`src/rtl/gray_sel_seq_if.sv`:
```
// Select-stream bundle between the Gray select sequencer and its consumer.
// The master side drives sel/sel_valid/idx/wrap/done; the slave side drives control and sel_ready.
interface gray_sel_seq_if #(
    parameter int KW = 2
);
    logic          start;
    logic          stop;
    logic          dir;
    logic          cont;
    logic          load;
    logic [KW-1:0] load_idx;
    logic          sel_ready;
    logic [KW-1:0] sel;
    logic          sel_valid;
    logic [KW-1:0] idx;
    logic          wrap;
    logic          done;

    modport master (
        input  start, stop, dir, cont, load, load_idx, sel_ready,
        output sel, sel_valid, idx, wrap, done
    );

    modport slave (
        output start, stop, dir, cont, load, load_idx, sel_ready,
        input  sel, sel_valid, idx, wrap, done
    );
endinterface

```
`src/rtl/gray_sel_seq.sv`:
```
// Gray-coded select sequencer (key 0 = no selection); all outputs registered, one cycle after start/handshake.
// Backpressure: while sel_ready is low, sel, idx and sel_valid hold indefinitely.
module gray_sel_seq #(
    parameter int NR = 3,
    parameter int KW = 2
) (
    input  logic               clk,
    input  logic               rst_n,
    gray_sel_seq_if.master     bus
);
    typedef enum logic {
        IDLE = 1'b0,
        RUN  = 1'b1
    } state_t;

    localparam logic [KW-1:0] LAST = KW'(NR - 1);

    function automatic logic [KW-1:0] gray(input logic [KW-1:0] x);
        return x ^ (x >> 1);
    endfunction

    state_t        state_q, state_d;
    logic [KW-1:0] idx_q, idx_d;
    logic [KW-1:0] sel_q, sel_d;
    logic          sel_valid_q, sel_valid_d;
    logic          wrap_q, wrap_d;
    logic          done_q, done_d;

    logic [KW-1:0] load_clamped;
    logic [KW-1:0] next_idx;
    logic          terminal;
    logic          step;

    always_comb begin
        load_clamped = (bus.load_idx > LAST) ? LAST : bus.load_idx;
        terminal     = bus.dir ? (idx_q == '0) : (idx_q == LAST);
        if (bus.dir) begin
            next_idx = (idx_q == '0) ? LAST : idx_q - KW'(1);
        end else begin
            next_idx = (idx_q == LAST) ? '0 : idx_q + KW'(1);
        end
        step = (state_q == RUN) && sel_valid_q && bus.sel_ready && !bus.stop && !bus.load;
    end

    always_comb begin
        state_d = state_q;
        idx_d   = idx_q;
        wrap_d  = 1'b0;
        done_d  = 1'b0;

        // load pre-empts both start and stepping; stop still forces IDLE
        if (bus.load) begin
            idx_d = load_clamped;
        end

        case (state_q)
            IDLE: begin
                if (bus.start && !bus.stop && !bus.load) begin
                    state_d = RUN;
                end
            end
            RUN: begin
                if (bus.stop) begin
                    state_d = IDLE;
                end else if (step) begin
                    idx_d = next_idx;
                    if (terminal) begin
                        if (bus.cont) begin
                            wrap_d = 1'b1;
                        end else begin
                            done_d  = 1'b1;
                            state_d = IDLE;
                        end
                    end
                end
            end
            default: state_d = IDLE;
        endcase

        // idx+1 never exceeds 2^KW-1, so the key is nonzero whenever valid
        sel_valid_d = (state_d == RUN);
        sel_d       = sel_valid_d ? gray(idx_d + KW'(1)) : '0;
    end

    always_ff @(posedge clk or negedge rst_n) begin
        if (!rst_n) begin
            state_q     <= IDLE;
            idx_q       <= '0;
            sel_q       <= '0;
            sel_valid_q <= 1'b0;
            wrap_q      <= 1'b0;
            done_q      <= 1'b0;
        end else begin
            state_q     <= state_d;
            idx_q       <= idx_d;
            sel_q       <= sel_d;
            sel_valid_q <= sel_valid_d;
            wrap_q      <= wrap_d;
            done_q      <= done_d;
        end
    end

    assign bus.sel       = sel_q;
    assign bus.sel_valid = sel_valid_q;
    assign bus.idx       = idx_q;
    assign bus.wrap      = wrap_q;
    assign bus.done      = done_q;
endmodule

```
`src/flat_wrapper.sv`:
```
// flat-port wrapper written by rule: the top's interface ports become plain ports
module gray_sel_seq_flat 
#(
    parameter int NR = 3,
    parameter int KW = 2
)
  (clk, rst_n, bus_start, bus_stop, bus_dir, bus_cont, bus_load, bus_load_idx, bus_sel_ready, bus_sel, bus_sel_valid, bus_idx, bus_wrap, bus_done);
  gray_sel_seq_if #(.KW(KW)) bus_i ();
  input  logic clk;
  input  logic rst_n;
  input wire logic [$bits(bus_i.start)-1:0] bus_start;
  input wire logic [$bits(bus_i.stop)-1:0] bus_stop;
  input wire logic [$bits(bus_i.dir)-1:0] bus_dir;
  input wire logic [$bits(bus_i.cont)-1:0] bus_cont;
  input wire logic [$bits(bus_i.load)-1:0] bus_load;
  input wire logic [$bits(bus_i.load_idx)-1:0] bus_load_idx;
  input wire logic [$bits(bus_i.sel_ready)-1:0] bus_sel_ready;
  output wire logic [$bits(bus_i.sel)-1:0] bus_sel;
  output wire logic [$bits(bus_i.sel_valid)-1:0] bus_sel_valid;
  output wire logic [$bits(bus_i.idx)-1:0] bus_idx;
  output wire logic [$bits(bus_i.wrap)-1:0] bus_wrap;
  output wire logic [$bits(bus_i.done)-1:0] bus_done;
  assign bus_i.start = bus_start;
  assign bus_i.stop = bus_stop;
  assign bus_i.dir = bus_dir;
  assign bus_i.cont = bus_cont;
  assign bus_i.load = bus_load;
  assign bus_i.load_idx = bus_load_idx;
  assign bus_i.sel_ready = bus_sel_ready;
  assign bus_sel = bus_i.sel;
  assign bus_sel_valid = bus_i.sel_valid;
  assign bus_idx = bus_i.idx;
  assign bus_wrap = bus_i.wrap;
  assign bus_done = bus_i.done;
  gray_sel_seq #(.NR(NR), .KW(KW)) u_core (.clk(clk), .rst_n(rst_n), .bus(bus_i));
endmodule
```
`config.mk`:
```
export PLATFORM = ihp-sg13g2
export DESIGN_NAME = gray_sel_seq_flat
export DESIGN_NICKNAME = d
export VERILOG_FILES = /design/src/rtl/gray_sel_seq_if.sv /design/src/rtl/gray_sel_seq.sv /design/src/flat_wrapper.sv
export SDC_FILE = /design/constraint.sdc
export NUM_CORES = 1
export LEC_CHECK = 0
export ABC_AREA = 1
export BUFFER_PORTS_ARGS = -buffer_cell sg13g2_buf_2
export CORE_AREA = 20 20 83 86
export CTS_BUF_LIST = sg13g2_buf_4
export CTS_CLUSTER_DIAMETER = 60
export DETAILED_ROUTE_END_ITERATION = 8
export DIE_AREA = 0 0 103 106
export PLACE_DENSITY = 0.39
export SYNTH_ARGS = -nofsm -noshare
export SYNTH_HDL_FRONTEND = slang
export SYNTH_SLANG_ARGS = --single-unit
```
`constraint.sdc`:
```
create_clock -name clk -period 1 [get_ports clk]
set_clock_uncertainty 0.2 [all_clocks]
set_input_delay 0.1 -clock clk [delete_from_list [all_inputs] [get_ports clk]]
set_output_delay 0.1 -clock clk [all_outputs]
set_load 0.01 [all_outputs]
```
==> flow_results.org, run 1 <==
** Worst setup path
- On the worst path, the slowest cell contributes a delay of 0.21 ns.
- Critical path startpoint category :: flop
- On the critical path, the stage with the largest delay is an instance of sg13g2_dfrbpq_2.
- The worst setup path is captured at a flop.
- Required arrival time at the worst endpoint :: 0.84 ns
- The number of buffers and inverters on the critical path is 1.
- CP Max Fanout :: 4
- Kind of critical path :: reg -> reg
- The cell family contributing the most delay on the critical path is simple AND/OR/NAND/NOR gates.
- The critical path goes through inv_4, nand2_2, nor2b_2, nor2_2, nand2_1, nand2b_1, nand2_2, nor2b_2.
- Data on the critical path arrives at its endpoint at 0.83 ns.

** Timing
- Based on the critical path, the design can be clocked at up to 1.015 GHz.
- The worst pin sits at a relative slew slack of 95.92%.
- Total Neg Setup Slack :: 0 ns
- Setup violations remaining at the end of the flow were counted as 0.
- Final hold analysis gives a worst-case slack of -0.02629 ns.
- Final hold violations :: 1
- Minimum period implied by the final worst setup slack :: 0.9856 ns
- Max-slew violation count :: 0
- At the pin with the least slew margin, the transition time is 0.1022 ns.
- Setup repair after global routing could not meet its margin everywhere.
- Pins over their fanout limit :: 0
- The final critical path takes up 98.56% of the cycle.

** Placement
- Detailed placement finished with a half-perimeter wire length of 1313 um.
- Input and output buffers added on the ports amount to 16.
- Last weighted congestion value of the routability-driven placer :: 0.4992
- In this run the cell area measured after placement is 905.4 um^2.

** Synth
- Most repeated cell in the gate-level netlist after synthesis :: sg13g2_nand2_1
- Each instance of the synthesized netlist takes up on average 13.81 um^2.
- The cell count after synthesis came out at 54.
- The number of nets handed over by synthesis was 64.
- Cell type contributing the most total cell area after synthesis :: sg13g2_dfrbpq_1
- Summing every instance area after synthesis gives 745.7 um^2.
- Main area contributors after synthesis :: sg13g2_dfrbpq_1, sg13g2_nand2_1, sg13g2_nand2_2
- Sequential cell area fraction in the yosys report :: 45.99%
- Counting instances in the post-synthesis netlist gives the leading cell types as sg13g2_nand2_1, sg13g2_dfrbpq_1, sg13g2_inv_1, sg13g2_nand2_2, sg13g2_nand3_1.
- Proportion of netlist area held by the largest area contributor :: 45.99%
- The synthesized design contains 7 register bits.
- In the synthesized netlist the dominant register cell turns out to be sg13g2_dfrbpq_1.
- After synthesis, the netlist uses 16 different library cells.
- Synthesis Warnings :: 1

** Floorplan
- Core outline area :: 3774 um^2
- The die is 106 um tall.
- The floorplan step defined a die boundary enclosing 10920 um^2.
- Initial Utilization :: 19.76%
- Across the placement rows, the number of tap cells is 0.
- Number of rows created at floorplan :: 16
- Count of boundary I/O pins :: 17
- Chip Width :: 103 um

** CTS
- The clock passes through at most 2 buffers.
- At the later pin of the worst-skew pair, clock insertion delay measures 0.16 ns.
- Clock-pin slew was measured on the worst setup and hold paths at 0.03 ns.
- Hold Buf Count CTS :: 2
- For this design, the sink count on the clock tree is 7.
- CTS tree :: done
- In this run the clock root is driven by a sg13g2_buf_4.
- Number of buffers created by CTS :: 3
- H-tree levels :: 1

** Pwr
- Worst IR drop on VDD :: 5816 uV
- For this design the static power due to leakage is 172.8 nW.
- PwrDens :: 661.9 nW/um^2

** Layout
- Synthesis-to-finish area growth :: 41.36%
- The finished cells cover 1054 um^2.
- Post-layout util :: 27.93%
- Counting the fill cells in the layout gives 273.
- Total number of nets in the final design :: 92
- Final antenna diode count :: 0
- Fraction of layout cells with a size suffix above 1 :: 55.56%

** Global routing
- Number of global-route vias before repair :: 408
- Overflow after GRT :: 0
- First-pass GRT wire length :: 2505 um
- Entering global routing, the biggest net connects 8 pins.
- Antenna violations before repair :: 0
- GR Util All Layers :: 2.312%

** Drt
- Average vias per placed instance :: 4.617
- Detailed-route DRC error count :: 0
- The routed design has 1602 um of wire.
- Routed wire per std cell :: 19.78 um
- The routed layout has 374 vias.
- Before antenna repair, the detailed router went through 4 iterations.
- Post-DRT Antenna Nets :: 0
- Number of DRC violations after detailed-routing iteration 0 :: 11

** Run
- Across the run, the number of max-cap violations was 0.

** Worst hold path
- Min-delay worst type :: in -> reg

** Outcome
- Status :: complete, but fails checks
- The final reports fail on hold timing.
[timing repair]
action,4_1_cts,5_1_grt
pin swaps,0,4
setup buffers,1,2
endpoints found under the hold margin,10,1
setup endpoints to repair,2,2
resized for setup,3,10
[cell families after synthesis]
logic type | Yosys count | share of synthesized area (%)
buffers and inverters | 9 | 9.002
DFF | 7 | 45.99
AOI/OAI and AO/OA | 3 | 3.650
and+or+nand+nor | 35 | 41.36
[worst paths after layout]
path	startpoint	end	slack (ns)	cells after the start
max	u_core.bus.idx[1]	u_core.bus.sel[1]	0.01	8
min	bus_stop	u_core.state_q	-0.03	3
max reg2reg	u_core.bus.idx[1]	u_core.bus.sel[1]	0.01	8
min reg2reg	u_core.state_q	u_core.bus.done	0.18	4
max in group asynchronous	rst_n	u_core.bus.done	0.23	2
min in group asynchronous	rst_n	u_core.bus.idx[1]	0.34	2
[registers in the layout (all words and copies together), names as in the netlist]
register	cells
u_core.bus.sel	2
u_core.state_q	1
u_core.bus.done	1
u_core.bus.idx	2
u_core.bus.wrap	1
[placed cells by master, fill, tap and decap left out]
cell and n:
sg13g2_buf_2 17, sg13g2_nand2_2 10, sg13g2_nand2_1 8, sg13g2_inv_1 6, sg13g2_nand3_1 5, sg13g2_buf_1 4
sg13g2_dfrbpq_1 4, sg13g2_inv_4 3, sg13g2_nor2_2 3, sg13g2_nor2b_2 3, sg13g2_buf_4 3, sg13g2_dfrbpq_2 3
sg13g2_nor2_1 2, sg13g2_a21oi_1 2, sg13g2_dlygate4sd3_1 2, sg13g2_inv_2 1, sg13g2_nand2b_1 1, sg13g2_a21oi_2 1
sg13g2_nor3_2 1, sg13g2_and2_1 1, sg13g2_nor3_1 1
[area by class of cell]
class | count | area [um^2] | area share [%]
Sequential cell | 7 | 348.4 | 33.05
Clock inverter | 1 | 5.443 | 0.5163
Clock buffer | 3 | 43.55 | 4.131
Inverter | 9 | 67.13 | 6.368
Multi-Input combinational cell | 38 | 373.8 | 35.46
Timing Repair Buffer | 23 | 215.9 | 20.48
[power breakdown]
group          switching, mW  total, mW  internal (mW)
clock network         0.0636      0.176          0.112
registers            0.00937      0.409          0.399
logic                 0.0588      0.113         0.0540
total                  0.132      0.698          0.566
[metal layers]
metal	part of all wire, %	track usage (%)	wire (um)	up-vias
Metal5	0	0	0	-
Metal4	0.44	0	7	0
Metal3	46	3.917	731	2
Metal2	54	5.563	863	145
Metal1	-	-	-	227
[through the flow]
stage | std cells | power (mW) | setup WS [ns] | hold slack (ns)
2_1_floorplan | 54 | 0.4582 | 0.05446 | -0.03524
3_3_place_gp | 72 | 0.5040 | -0.04638 | 0.04590
3_5_place_dp | 72 | 0.5021 | -0.03856 | 0.04462
4_1_cts | 79 | 0.6927 | 0.003269 | -0.02921
5_1_grt | 81 | 0.7328 | -0.06851 | -0.006293
6_report | 81 | 0.6977 | 0.01443 | -0.02629
[tightest hold or removal path: stages]
cell and delay (ns):
sg13g2_buf_2 0.06, sg13g2_nor2_1 0.04, sg13g2_nor2b_2 0.09
No activity file was read; power rests on OpenSTA's default activity.
==> run 2, diff against run 1 <==
PLACE_DENSITY = not set   (was 0.39)
==> run 2 against run 1 <==
The flow still finishes with violations (hold timing). Final area down 1.5%. Die area did not move. Total power down 1.4%. Global-route usage decreased by 0.37 points. Final cell count fell by 1.2%. Critical path type unchanged.
==> flow_results.org, run 2 (synthesis results as in run 1) <==
** Floorplan
- Chip Width :: 103 um
- During I/O placement, the number of pins put on the boundary was 17.
- Initial Utilization :: 19.76%
- The floorplan step defined a core boundary enclosing 3774 um^2.
- The die covers 10920 um^2.
- The die is 106 um tall.
- Count of inserted tapcells :: 0
- Number of rows created at floorplan :: 16

** Layout
- Leaving out fill and tap cells, the most frequent cell in the layout is sg13g2_buf_2.
- The net count of the finished layout is 91.
- Fraction of layout cells with a size suffix above 1 :: 52.50%
- At the end of the flow the core is filled with cells to 27.50%.
- Final antenna diode count :: 0
- Synthesis-to-finish area growth :: 39.17%
- Top library cells by usage in the layout, fill and taps aside :: sg13g2_buf_2, sg13g2_nand2_2, sg13g2_nand2_1

** Global routing
- The initial antenna violation count was 0.
- GR Util All Layers :: 1.946%
- Number of global-route vias before repair :: 385
- Overflow after GRT :: 0
- Pin count of the biggest net entering global routing :: 8
- First-pass GRT wire length :: 2275 um

** Drt
- Wl on Metal2 :: 904 um
- Number of DRC violations after detailed-routing iteration 0 :: 3
- After detailed routing, the average wire length per cell comes to 18.70 um.
- The routed layout has 368 vias.
- The routed design has 1496 um of wire.
- Post-DRT Antenna Nets :: 0
- Wire segments on Metal4 add up to 0 um in the final route.
- The pre-antenna-repair detailed-routing pass consisted of 4 iterations.
- Average vias per placed instance :: 4.600
- Detailed-route DRC error count :: 0
- The routed design uses 592 um of Metal3 wire.

** Pwr
- The analysis attributes to cell leakage a power of 174.8 nW.
- Across the VDD grid, the largest voltage drop is 1879 uV.
- Internal power :: 0.5632 mW
- Overall power consumption after layout is estimated at 0.6880 mW.
- Of the total power, the clock network draws 24.9%.
- Power share of the sequential group :: 59.5%
- Combinational cells account for 15.7% of the total power.
- For this design the total switching power over the nets is 0.1246 mW.
- Net Sw Frac :: 18.10%
- PwrDens :: 662.9 nW/um^2

** Timing
- Setup violations remaining at the end of the flow were counted as 0.
- The final-report hold violation count came to 3.
- Once routing completed, OpenROAD measured the worst setup slack at 0.01686 ns.
- Max-slew violation count :: 0
- After layout, the worst path uses 98.31% of the clock period.
- Setup total negative slack on the finished layout was measured at 0 ns.
- Pins over their fanout limit :: 0
- Tightest slew margin relative to the limit :: 95.73%
- Setup repair after global routing could not meet its margin everywhere.
- Worst hold slack after final layout :: -0.02943 ns
- Based on the critical path, the design can be clocked at up to 1.017 GHz.
- Minimum period implied by the final worst setup slack :: 0.9831 ns
- Transition time of the tightest slew-check pin :: 0.1070 ns

** Placement
- Timing analysis after detailed placement gives a worst setup slack of -0.001627 ns.
- Last weighted congestion value of the routability-driven placer :: 0.4619
- In this run the tool buffered the top-level ports with 16 buffer cells.
- Detail Placement HPWL :: 1279 um

** Worst setup path
- STA classifies the critical path startpoint as a flop.
- CP Max Fanout :: 2
- At the worst endpoint, the required time is 0.85 ns.
- For the worst flop-to-flop path, the logic depth is 8.
- STA classifies the critical path endpoint as a flop.
- The worst setup path is of the reg -> reg kind.
- CP Data Arrival Time :: 0.83 ns

** CTS
- Hold Buf Count CTS :: 2
- In this run the number of H-tree levels came out at 1.
- Clk buf depth :: 2
- The tree built by TritonCTS fans out to 7 sinks.
- Cell at the root of the clock tree :: sg13g2_buf_4
- Clock latency on the worst-skew pair, taken at its later pin, is 0.16 ns.
- TritonCTS built the clock tree.
- Clock transition at the registers of the reported paths :: 0.03 ns
- Number of buffers created by CTS :: 3

** Outcome
- The checks that failed: hold timing.
- Status :: complete, but fails checks

** Worst hold path
- Min-delay worst type :: in -> reg
- Along the worst hold path, the cell count comes to 3.

** Run
- MaxCap Viol Count :: 0
run 2: cell count changes in the layout (fill, tap and decap cells not counted):
cell,previous run,this run
sg13g2_buf_2,17,16
sg13g2_nand2_1,8,9
sg13g2_nand2_2,10,9
sg13g2_nor2b_1,0,1
sg13g2_nor2b_2,3,2
run 2: path summary, 6_finish.rpt:
path | from | to | slack [ns]
max in group asynchronous | rst_n | u_core.bus.sel[1] | 0.24
min in group asynchronous | rst_n | u_core.state_q | 0.34
hold / removal | bus_stop | u_core.state_q | -0.03
hold reg to reg | u_core.state_q | u_core.bus.wrap | 0.17
setup / recovery | u_core.state_q | u_core.bus.sel[1] | 0.02
setup reg to reg | u_core.state_q | u_core.bus.sel[1] | 0.02
run 2: cell type report:
| type | count | area, um^2 |
|---|---|---|
| multi-input cells | 38 | 366.5 |
| clock inverters | 1 | 5.443 |
| clock buffers | 3 | 43.55 |
| flip-flops and latches | 7 | 348.4 |
| fillers | 268 | 2736 |
| inverters | 9 | 67.13 |
| repair buffers | 22 | 206.8 |
run 2: metrics by stage:
step	area (um^2)	std cells
after detailed placement	898.1	71
after global routing	1038	80
after global placement	898.1	71
after floorplan	745.7	54
after CTS	992.5	77
final	1038	80
run 2: power groups by stage:
stage          sequential (mW)  clock [mW]  combinational, mW
3_5_place_dp             0.409           0             0.0906
3_3_place_gp             0.408           0             0.0894
4_1_cts                  0.408       0.177             0.0975
5_1_grt                  0.409       0.188              0.120
6_report                 0.409       0.171              0.108
2_1_floorplan            0.412           0             0.0464
run 2: what timing repair did:
action	4_1_cts	5_1_grt
setup endpoints to repair	1	1
resized for setup	4	7
pin swaps	0	4
setup buffers	0	3
endpoints found under the hold margin	10	3
run 2: critical path: stages, from the launching register on:
cell             delay (ns)
sg13g2_dfrbpq_2        0.19
sg13g2_nand2_2         0.06
sg13g2_inv_1           0.04
sg13g2_nand2_2         0.06
sg13g2_nor2_2          0.08
sg13g2_nand2_1         0.06
sg13g2_nand2b_1        0.06
sg13g2_nand2_2         0.05
sg13g2_nor2b_1         0.07
run 2: metal layers:
metal | share of wire [%] | GRT usage (%) | up-vias
Metal1 | - | - | 223
Metal2 | 60 | 5.149 | 145
Metal3 | 40 | 2.962 | 0
Metal4 | 0 | 0 | 0
Metal5 | 0 | 0 | -
